**src/rtl/id_ex_stage_reg_pkg.sv**
```systemverilog
// Shared MIPS decode definitions for the ID/EX pipeline register: opcodes,
// ALUOp classes and the layout of the registered control bundle.
package id_ex_stage_reg_pkg;

   localparam logic [5:0] OP_RTYPE = 6'b000000;
   localparam logic [5:0] OP_LW    = 6'b100011;
   localparam logic [5:0] OP_SW    = 6'b101011;
   localparam logic [5:0] OP_BEQ   = 6'b000100;
   localparam logic [5:0] OP_ADDI  = 6'b001000;
   localparam logic [5:0] OP_J     = 6'b000010;

   typedef enum logic [1:0] {
      ALUOP_ADD   = 2'b00,
      ALUOP_SUB   = 2'b01,
      ALUOP_FUNCT = 2'b10
   } aluop_e;

   localparam int CTRL_W = 10;

   localparam int CTRL_REGDST   = 9;
   localparam int CTRL_ALUSRC   = 8;
   localparam int CTRL_MEMTOREG = 7;
   localparam int CTRL_REGWRITE = 6;
   localparam int CTRL_MEMREAD  = 5;
   localparam int CTRL_MEMWRITE = 4;
   localparam int CTRL_BRANCH   = 3;
   localparam int CTRL_JUMP     = 2;
   localparam int CTRL_ALUOP_HI = 1;
   localparam int CTRL_ALUOP_LO = 0;

   // An empty decode slot must never carry side-effecting control into execute.
   function automatic logic [CTRL_W-1:0] ctrl_gate(input logic [CTRL_W-1:0] ctrl,
                                                   input logic valid);
      return valid ? ctrl : '0;
   endfunction

endpackage

```
**src/rtl/id_ex_stage_reg_pipe_reg_en_clr.sv**
```systemverilog
// Generic pipeline register with async reset, synchronous clear and load enable.
// Clear beats hold so a flush can overwrite a stalled stage.
module pipe_reg_en_clr
   import id_ex_stage_reg_pkg::*;
#(
   parameter int W = 8
) (
   input  logic         clk,
   input  logic         reset,
   input  logic         en,
   input  logic         clr,
   input  logic [W-1:0] d,
   output logic [W-1:0] q
);

   logic [W-1:0] q_q;

   always_ff @(posedge clk or posedge reset) begin
      if (reset) begin
         q_q <= '0;
      end else if (clr) begin
         q_q <= '0;
      end else if (en) begin
         q_q <= d;
      end
   end

   assign q = q_q;

endmodule

```
**src/rtl/id_ex_stage_reg.sv**
```systemverilog
// ID/EX pipeline register: control bundle plus valid, data payload, and a
// saturating count of bubbles entering execute.
module id_ex_stage_reg
   import id_ex_stage_reg_pkg::*;
#(
   parameter int DATA_W = 32,
   parameter int REG_W  = 5,
   parameter int CNT_W  = 16
) (
   input  logic              clk,
   input  logic              reset,
   input  logic              stall,
   input  logic              flush,
   input  logic              in_valid,
   input  logic              in_RegDst,
   input  logic              in_ALUSrc,
   input  logic              in_MemToReg,
   input  logic              in_RegWrite,
   input  logic              in_MemRead,
   input  logic              in_MemWrite,
   input  logic              in_Branch,
   input  logic              in_Jump,
   input  logic [1:0]        in_ALUOp,
   input  logic [DATA_W-1:0] in_pc4,
   input  logic [DATA_W-1:0] in_rs_data,
   input  logic [DATA_W-1:0] in_rt_data,
   input  logic [DATA_W-1:0] in_imm,
   input  logic [REG_W-1:0]  in_rs,
   input  logic [REG_W-1:0]  in_rt,
   input  logic [REG_W-1:0]  in_rd,
   input  logic [5:0]        in_funct,
   output logic              out_valid,
   output logic              out_RegDst,
   output logic              out_ALUSrc,
   output logic              out_MemToReg,
   output logic              out_RegWrite,
   output logic              out_MemRead,
   output logic              out_MemWrite,
   output logic              out_Branch,
   output logic              out_Jump,
   output logic [1:0]        out_ALUOp,
   output logic [DATA_W-1:0] out_pc4,
   output logic [DATA_W-1:0] out_rs_data,
   output logic [DATA_W-1:0] out_rt_data,
   output logic [DATA_W-1:0] out_imm,
   output logic [REG_W-1:0]  out_rs,
   output logic [REG_W-1:0]  out_rt,
   output logic [REG_W-1:0]  out_rd,
   output logic [5:0]        out_funct,
   output logic [CNT_W-1:0]  bubble_count
);

   localparam int PAY_W = 4 * DATA_W + 3 * REG_W + 6;

   logic [CTRL_W-1:0] in_ctrl;
   logic [CTRL_W:0]   ctrl_d;
   logic [CTRL_W:0]   ctrl_q;
   logic [PAY_W-1:0]  pay_d;
   logic [PAY_W-1:0]  pay_q;
   logic              load_en;

   assign in_ctrl = {in_RegDst, in_ALUSrc, in_MemToReg, in_RegWrite, in_MemRead,
                     in_MemWrite, in_Branch, in_Jump, in_ALUOp};
   assign ctrl_d  = {in_valid, ctrl_gate(in_ctrl, in_valid)};
   assign pay_d   = {in_pc4, in_rs_data, in_rt_data, in_imm, in_rs, in_rt, in_rd, in_funct};
   assign load_en = ~stall;

   pipe_reg_en_clr #(.W(CTRL_W + 1)) u_ctrl_reg (
      .clk   (clk),
      .reset (reset),
      .en    (load_en),
      .clr   (flush),
      .d     (ctrl_d),
      .q     (ctrl_q)
   );

   pipe_reg_en_clr #(.W(PAY_W)) u_data_reg (
      .clk   (clk),
      .reset (reset),
      .en    (load_en),
      .clr   (flush),
      .d     (pay_d),
      .q     (pay_q)
   );

   assign out_valid    = ctrl_q[CTRL_W];
   assign out_RegDst   = ctrl_q[CTRL_REGDST];
   assign out_ALUSrc   = ctrl_q[CTRL_ALUSRC];
   assign out_MemToReg = ctrl_q[CTRL_MEMTOREG];
   assign out_RegWrite = ctrl_q[CTRL_REGWRITE];
   assign out_MemRead  = ctrl_q[CTRL_MEMREAD];
   assign out_MemWrite = ctrl_q[CTRL_MEMWRITE];
   assign out_Branch   = ctrl_q[CTRL_BRANCH];
   assign out_Jump     = ctrl_q[CTRL_JUMP];
   assign out_ALUOp    = ctrl_q[CTRL_ALUOP_HI:CTRL_ALUOP_LO];

   assign {out_pc4, out_rs_data, out_rt_data, out_imm,
           out_rs, out_rt, out_rd, out_funct} = pay_q;

   // A bubble enters execute on any flush, or on an unstalled load of an empty slot.
   logic [CNT_W-1:0] bubble_q;
   logic [CNT_W-1:0] bubble_d;
   logic             bubble_inc;

   assign bubble_inc = flush | (~stall & ~in_valid);

   always_comb begin
      bubble_d = bubble_q;
      if (bubble_inc && (bubble_q != {CNT_W{1'b1}})) begin
         bubble_d = bubble_q + {{(CNT_W-1){1'b0}}, 1'b1};
      end
   end

   always_ff @(posedge clk or posedge reset) begin
      if (reset) begin
         bubble_q <= '0;
      end else begin
         bubble_q <= bubble_d;
      end
   end

   assign bubble_count = bubble_q;

endmodule

```
**config.mk**
```make
export PLATFORM = ihp-sg13g2
export DESIGN_NAME = id_ex_stage_reg
export DESIGN_NICKNAME = d
export VERILOG_FILES = /design/src/rtl/id_ex_stage_reg_pkg.sv /design/src/rtl/id_ex_stage_reg_pipe_reg_en_clr.sv /design/src/rtl/id_ex_stage_reg.sv
export SDC_FILE = /design/constraint.sdc
export NUM_CORES = 1
export LEC_CHECK = 0
export ABC_AREA = 1
export BUFFER_PORTS_ARGS = -buffer_cell sg13g2_buf_1
export CAP_MARGIN = 15
export CORE_MARGIN = 20
export CORE_UTILIZATION = 44
export CTS_CLUSTER_DIAMETER = 40
export DETAILED_ROUTE_END_ITERATION = 8
export PLACE_DENSITY = 0.78
export SYNTH_ARGS = -nofsm -noshare
export SYNTH_HDL_FRONTEND = slang
export SYNTH_SLANG_ARGS = --single-unit
```
**constraint.sdc**
```tcl
create_clock -name clk -period 3.2 [get_ports clk]
set_input_delay 0.16 -clock clk [delete_from_list [all_inputs] [get_ports clk]]
set_output_delay 0.16 -clock clk [all_outputs]
set_load 0.02 [all_outputs]
```
==> metrics.cfg, run 1 <==
[status]
status = finished, violations left
violations = fanout limit

[power_and_ir_drop]
p_int_uw = 4890
power.switching_uw = 1140
power.total_uw = 6030
p_sw_share_pct = 18.9
p_per_area_nw_per_um2 = 298
vdd_ir_drop_max_v = 0.00467
pwr-share-seq_pct = 53.2
clkPwrFrac_pct = 37.1
power_frac_comb_pct = 9.8
p_leak_uw = 0.782

[placement]
place_ws_ns = 1.13
gp_congestion = 0.611
dp_hpwl_um = 27400
io_buffers = 339

[final_layout]
area_growth_pct = 52.2
multiInputGateArea_um2 = 3390
nets = 1550
drive_gt1_share_pct = 4.14
n_antenna_cell = 0
fillers = 1198
seqCellArea_um2 = 8620

[sta]
final-hold-violation-count = 0
drv_fanout = 1
period_share_pct = 65.5
holdWs_ns = 0.0450
period_needed_ns = 2.10
grt_setup_unrepaired = false
worst_slack_ns = 1.10
slew_viol_final = 0
fin_skew_ns = 0.00427
final-setup-viol-count = 0
slew_headroom_pct = 82.7
tightest_slew_ns = 0.433
setup-tns-final_ns = 0
clock.fmax_mhz = 477

[clock_tree]
post-cts-setup-buffer-count = 0
numCtsBuffers = 49
htreeDepth = 5
cts_tree = done
clock_sinks = 176
cts.path.max_buffers = 3
clk_latency_ns = 0.37
cts_root_buffer = buf_8
path_clk_slew_ns = 0.03

[job]
maxCapViolations = 0

[worst_setup_path]
crit_family = simple AND/OR/NAND/NOR gates
required_ns = 3.45
worst-path-max-fanout = 8
cpPeakStageDelay_ns = 0.27
cp.arrival_ns = 2.34
worstSetupPathType = reg -> reg
reg2reg_depth = 10
worst-path-buf-inv = 1
startpoint_type = register
worstPathCellList = nand2_2 > nor3_2 > nand4_1 > nor3_2 > nand4_1 > nor3_2 > nand3_1 > buf_1 > nand3_1 > nand2_1
cpMostUsedCell = nor3_2
cpMaxStageDelayCell = nand4_1
endpoint_kind = register
cp.depth = 10

[drt]
drt-total-wl_um = 44100
route.detailed.drc = 0
drt-metal2-wl_um = 21300
drtAntennaViolNets = 0
dr_wl_metal3_um = 18800
routedWlPerCell_um = 31.5
firstDrtPassIters = 4
initialDrtViolationCount = 571
vias_per_cell = 5.79
metal4_length_um = 3850
num_vias = 8112

[yosys]
yosys.cell_types.count = 17
synth_seq_cells = 176
synth_fp_nets = 953
synthMuxAreaShare_pct = 0
syn_area_per_cell_um2 = 16.9
yosysSeqAreaShare_pct = 64.8
synth_xor_area_share_pct = 0.872
synth_comb_area_leader = simple AND/OR/NAND/NOR gates
synth_area_um2 = 13300
synth-compound-area-share_pct = 11.4
ys_warn_count = 1
netlist_instances = 789
synthSimpleGateAreaFrac_pct = 13.2

[global_routing]
overflow = 0
grt_pass1_vias = 7975
grt_pass1_wl_um = 64100
grt_max_degree = 17
antenna_found_initial = 0
track_usage_pct = 12.6

[die]
die_h_um = 214
die_area_um2 = 45800
design.core.area_um2 = 29600
ios = 340
nWellTaps = 0
start_util_pct = 45.0
die_w_um = 214
rows = 45

[min_path]
whs_path_depth = 3
hp-class = in -> reg

==> Yosys cell counts, drive strengths merged <==
library cell | n | area [um^2]
a21oi | 4 | 36.3
buf | 43 | 376
dfrbpq | 176 | 8620
inv | 171 | 931
nand2 | 168 | 1230
nand3 | 42 | 381
nand4 | 2 | 21.8
nor2 | 5 | 39.9
nor2b | 4 | 36.3
nor3 | 3 | 49.0
o21ai | 163 | 1480
xnor2 | 5 | 72.6
xor2 | 3 | 43.5
==> per-layer routing <==
| layer | track usage [%] | share of wire, % | up-vias |
|---|---|---|---|
| Metal5 | 0.0383 | 0.21 | - |
| Metal4 | 1.63 | 8.7 | 10 |
| Metal1 | - | - | 3778 |
| Metal2 | 32.5 | 48 | 3815 |
| Metal3 | 18.2 | 43 | 509 |
==> sequential cells by signal, summed over array words and instances (netlist names) <==
register / count
u_data_reg.q: 149
bubble_count: 16
u_ctrl_reg.q: 11
==> worst paths after layout <==
check | startpoint | to | slack (ns)
setup / recovery | bubble_count[0]$_DFFE_PP0P_ | bubble_count[3]$_DFFE_PP0P_ | 1.10
hold / removal | in_pc4[30] | u_data_reg.q[147]$_DFFE_PP0P_ | 0.04
setup reg to reg | bubble_count[0]$_DFFE_PP0P_ | bubble_count[3]$_DFFE_PP0P_ | 1.10
hold reg to reg | u_data_reg.q[1]$_DFFE_PP0P_ | u_data_reg.q[1]$_DFFE_PP0P_ | 0.29
max in group asynchronous | reset | u_data_reg.q[122]$_DFFE_PP0P_ | 1.83
min in group asynchronous | reset | u_data_reg.q[52]$_DFFE_PP0P_ | 0.40
==> area by class of cell <==
class / count / area share [%]
Clock buffer: 49 / 7.42
Clock inverter: 16 / 0.430
Inverter: 171 / 4.60
Timing Repair Buffer: 589 / 28.3
Multi-Input combinational cell: 399 / 16.7
Sequential cell: 176 / 42.6
==> repair_timing <==
item,CTS,global route
hold buffers,160,0
hold endpoints to repair,160,0
gates resized for setup,0,0
endpoints found under the setup margin,0,0
==> worst reg2reg max path, stage by stage, from the launching register on <==
cell,delay [ns]
dfrbpq_1,0.23
nand2_2,0.10
nor3_2,0.16
nand4_1,0.25
nor3_2,0.21
nand4_1,0.27
nor3_2,0.16
nand3_1,0.27
buf_1,0.20
nand3_1,0.06
nand2_1,0.05
==> cell families (layout without fill, tap and decap cells) <==
| family | count (synthesis) | after routing |
|---|---|---|
| flip-flops | 176 | 176 |
| AO/OA/AOI/OAI | 167 | 167 |
| buffers and inverters | 214 | 825 |
| AND/OR/NAND/NOR | 224 | 224 |
| XOR/XNOR | 8 | 8 |
==> through the flow <==
| step | instances | cell area, um^2 | utilization, % |
|---|---|---|---|
| final | 1400 | 20300 | 68.6 |
| after global routing | 1400 | 20300 | 68.6 |
| after CTS | 1400 | 20300 | 68.6 |
| after detailed placement | 1175 | 16100 | 54.3 |
| after global placement | 1175 | 16100 | 54.3 |
| after floorplan | 789 | 13300 | - |
==> power by group through the flow <==
stage	Combinational, uW	Clock (uW)	Sequential, uW
finish	588	2240	3210
global route	633	2360	3220
CTS	565	2240	3200
detailed placement	439	0	3220
global placement	434	0	3220
floorplan	161	0	3300
==> cell usage in the layout (no fill, tap or decap), types with 4 or more instances in the layout <==
cell type and instances:
o21ai_1 163, dlygate4sd3_1 160, nor2_1 4, buf_16 16, nor2b_1 4, inv_1 186, buf_1 427, dfrbpq_1 176
buf_8 33, nand3_1 42, a21oi_1 4, nand2_1 166, xnor2_1 5
No activity file was read; power rests on OpenSTA's default activity.
==> inputs of run 2 (changes only) <==
--- a/config.mk
+++ b/config.mk
@@ -9,10 +9,10 @@
 export BUFFER_PORTS_ARGS = -buffer_cell sg13g2_buf_1
 export CAP_MARGIN = 15
 export CORE_MARGIN = 20
-export CORE_UTILIZATION = 44
+export CORE_UTILIZATION = 49
 export CTS_CLUSTER_DIAMETER = 40
 export DETAILED_ROUTE_END_ITERATION = 8
-export PLACE_DENSITY = 0.78
+export PLACE_DENSITY = 0.82
 export SYNTH_ARGS = -nofsm -noshare
 export SYNTH_HDL_FRONTEND = slang
 export SYNTH_SLANG_ARGS = --single-unit
==> constraint.sdc (replaced) <==
create_clock -name clk -period 2 [get_ports clk]
set_input_delay 0.1 -clock clk [delete_from_list [all_inputs] [get_ports clk]]
set_output_delay 0.1 -clock clk [all_outputs]
set_load 0.02 [all_outputs]
==> run 2 against run 1 <==
Net effect:
- the flow still finishes with violations (fanout limit)
- final cell count rose by 0.79%
- critical path depth rose by 1
- clock skew barely moved
- count of clock-buffer cells in the layout did not move
- clock power rose by 60%
- register-to-register slack got worse by 0.82 ns
- first-iteration DRC count rose by 34%
- critical path type unchanged
- largest cell class unchanged
==> metrics.cfg, run 2 (synthesized netlist as in run 1, its figures left out) <==
[drt]
initialDrtViolationCount = 763
drt-total-wl_um = 46700
vias_per_cell = 6.00
drt-metal2-wl_um = 22100
drtAntennaViolNets = 0
metal4_length_um = 4440
dr_wl_metal3_um = 19900
route.detailed.drc = 0
routedWlPerCell_um = 33.1
firstDrtPassIters = 5
num_vias = 8463

[sta]
tightest_slew_ns = 0.301
period_share_pct = 85.9
slew_headroom_pct = 88.0
clock.fmax_mhz = 582
drv_fanout = 1
fin_skew_ns = 0.00428
final-setup-viol-count = 0
final-hold-violation-count = 0
setup-tns-final_ns = 0
period_needed_ns = 1.72
holdWs_ns = 0.167
grt_setup_unrepaired = false
slew_viol_final = 0

[die]
rows = 42
die_area_um2 = 42000
die_h_um = 205
nWellTaps = 0
design.core.area_um2 = 26100
die_w_um = 205
ios = 340
start_util_pct = 50.9

[final_layout]
mostFrequentLayoutCell = buf_1
final_cells = 1411
largest_reg_flops = 149
area_growth_pct = 53.2
drive_gt1_share_pct = 4.75
final_cell_mix = buf_1, inv_1, dfrbpq_1, nand2_1
n_antenna_cell = 0
nets = 1561

[worst_setup_path]
crit_family = simple AND/OR/NAND/NOR gates
r2r-start = bubble_count[0]$_DFFE_PP0P_
cpMostUsedCell = nor3_2
crit_start = bubble_count[0]$_DFFE_PP0P_
worstPathCellList = nand2_2 > nor3_2 > nand4_1 > nor3_2 > nand4_1 > buf_1 > nor3_2 > nand3_1 > buf_1 > nand3_1 > nand2_1
worst-path-buf-inv = 2
worstSetupPathType = reg -> reg
ff2ff_setup_slack_ns = 0.28
startpoint_type = register
endpoint_kind = register
cpPeakStageDelay_ns = 0.23
worst-path-max-fanout = 8
cp.arrival_ns = 1.97
required_ns = 2.25
cpMaxStageDelayCell = dfrbpq_1

[status]
status = finished, violations left
violations = fanout limit

[clock_tree]
path_clk_slew_ns = 0.03
cts_tree = done
numCtsBuffers = 49
cts_root_buffer = buf_8
clock_sinks = 176
cts.path.max_buffers = 3
htreeDepth = 5
clk_latency_ns = 0.37

[power_and_ir_drop]
p_sw_share_pct = 19.1
clkPwrFrac_pct = 37.1
power.switching_uw = 1850
p_per_area_nw_per_um2 = 475
pwr-share-seq_pct = 53.0
p_int_uw = 7830
p_leak_uw = 0.574
vdd_ir_drop_max_v = 0.00923
power_frac_comb_pct = 10.0

[job]
maxCapViolations = 0

[global_routing]
track_usage_pct = 14.5
grt_max_degree = 17
overflow = 0
grt_pass1_vias = 8188
grt_pass1_wl_um = 67100
antenna_found_initial = 0

[placement]
dp_cells = 1182
gp_congestion = 0.630
dp_hpwl_um = 26800
io_buffers = 339

[min_path]
hp-class = in -> async

-- run 2: power by group through the flow --
stage / clock (uW) / sequential [uW] / combinational, uW
after global placement: 0 / 5150 / 697
after global routing: 3740 / 5150 / 1030
final: 3590 / 5130 / 965
after CTS: 3540 / 5120 / 907
after floorplan: 0 / 5290 / 258
after detailed placement: 0 / 5160 / 706
-- run 2: final timing paths --
| kind | cells past startpoint | end |
|---|---|---|
| max | 11 | bubble_count[0]$_DFFE_PP0P_ |
| min | 3 | u_data_reg.q[66]$_DFFE_PP0P_ |
| max reg2reg | 11 | bubble_count[0]$_DFFE_PP0P_ |
| min reg2reg | 2 | u_data_reg.q[94]$_DFFE_PP0P_ |
| max in group asynchronous | 5 | u_data_reg.q[76]$_DFFE_PP0P_ |
| min in group clk | 4 | u_ctrl_reg.q[1]$_DFFE_PP0P_ |
-- run 2: per-layer routing --
metal	share of wire, %	global-route usage, %	vias up
Metal1	-	-	3811
Metal5	0.59	0	-
Metal2	47	36.1	3963
Metal4	9.5	2.12	32
Metal3	43	21.5	657
-- run 2: repair_timing --
action / CTS / global route
resized for setup: 0 / 0
setup endpoints to repair: 0 / 8
hold buffers: 163 / 0
setup buffers: 0 / 1
hold endpoints to repair: 160 / 0
-- run 2: area by class of cell --
cell class | count | area [um^2]
fillers | 869 | 5740
repair buffers | 600 | 5870
clock inverters | 16 | 87.1
clock buffers | 49 | 1500
inverters | 171 | 933
flip-flops and latches | 176 | 8620
multi-input cells | 399 | 3390
-- run 2: stage by stage --
| step | setup slack (ns) | util [%] | power (uW) | cell area (um^2) |
|---|---|---|---|---|
| after detailed placement | 0.195 | 61.8 | 5870 | 16100 |
| final | 0.283 | 78.1 | 9690 | 20400 |
| after global placement | 0.330 | 61.8 | 5850 | 16100 |
| after global routing | 0.0569 | 78.1 | 9930 | 20400 |
| after CTS | 0.196 | 78.0 | 9570 | 20400 |
| after floorplan | 0.171 | - | 5550 | 13300 |
-- run 2: worst reg2reg max path, delay by kind of cell, from the launching register on --
family,cells,stage delay (ns)
buffers and inverters,2,0.29
flip-flops,1,0.23
AND/OR/NAND/NOR,9,1.09
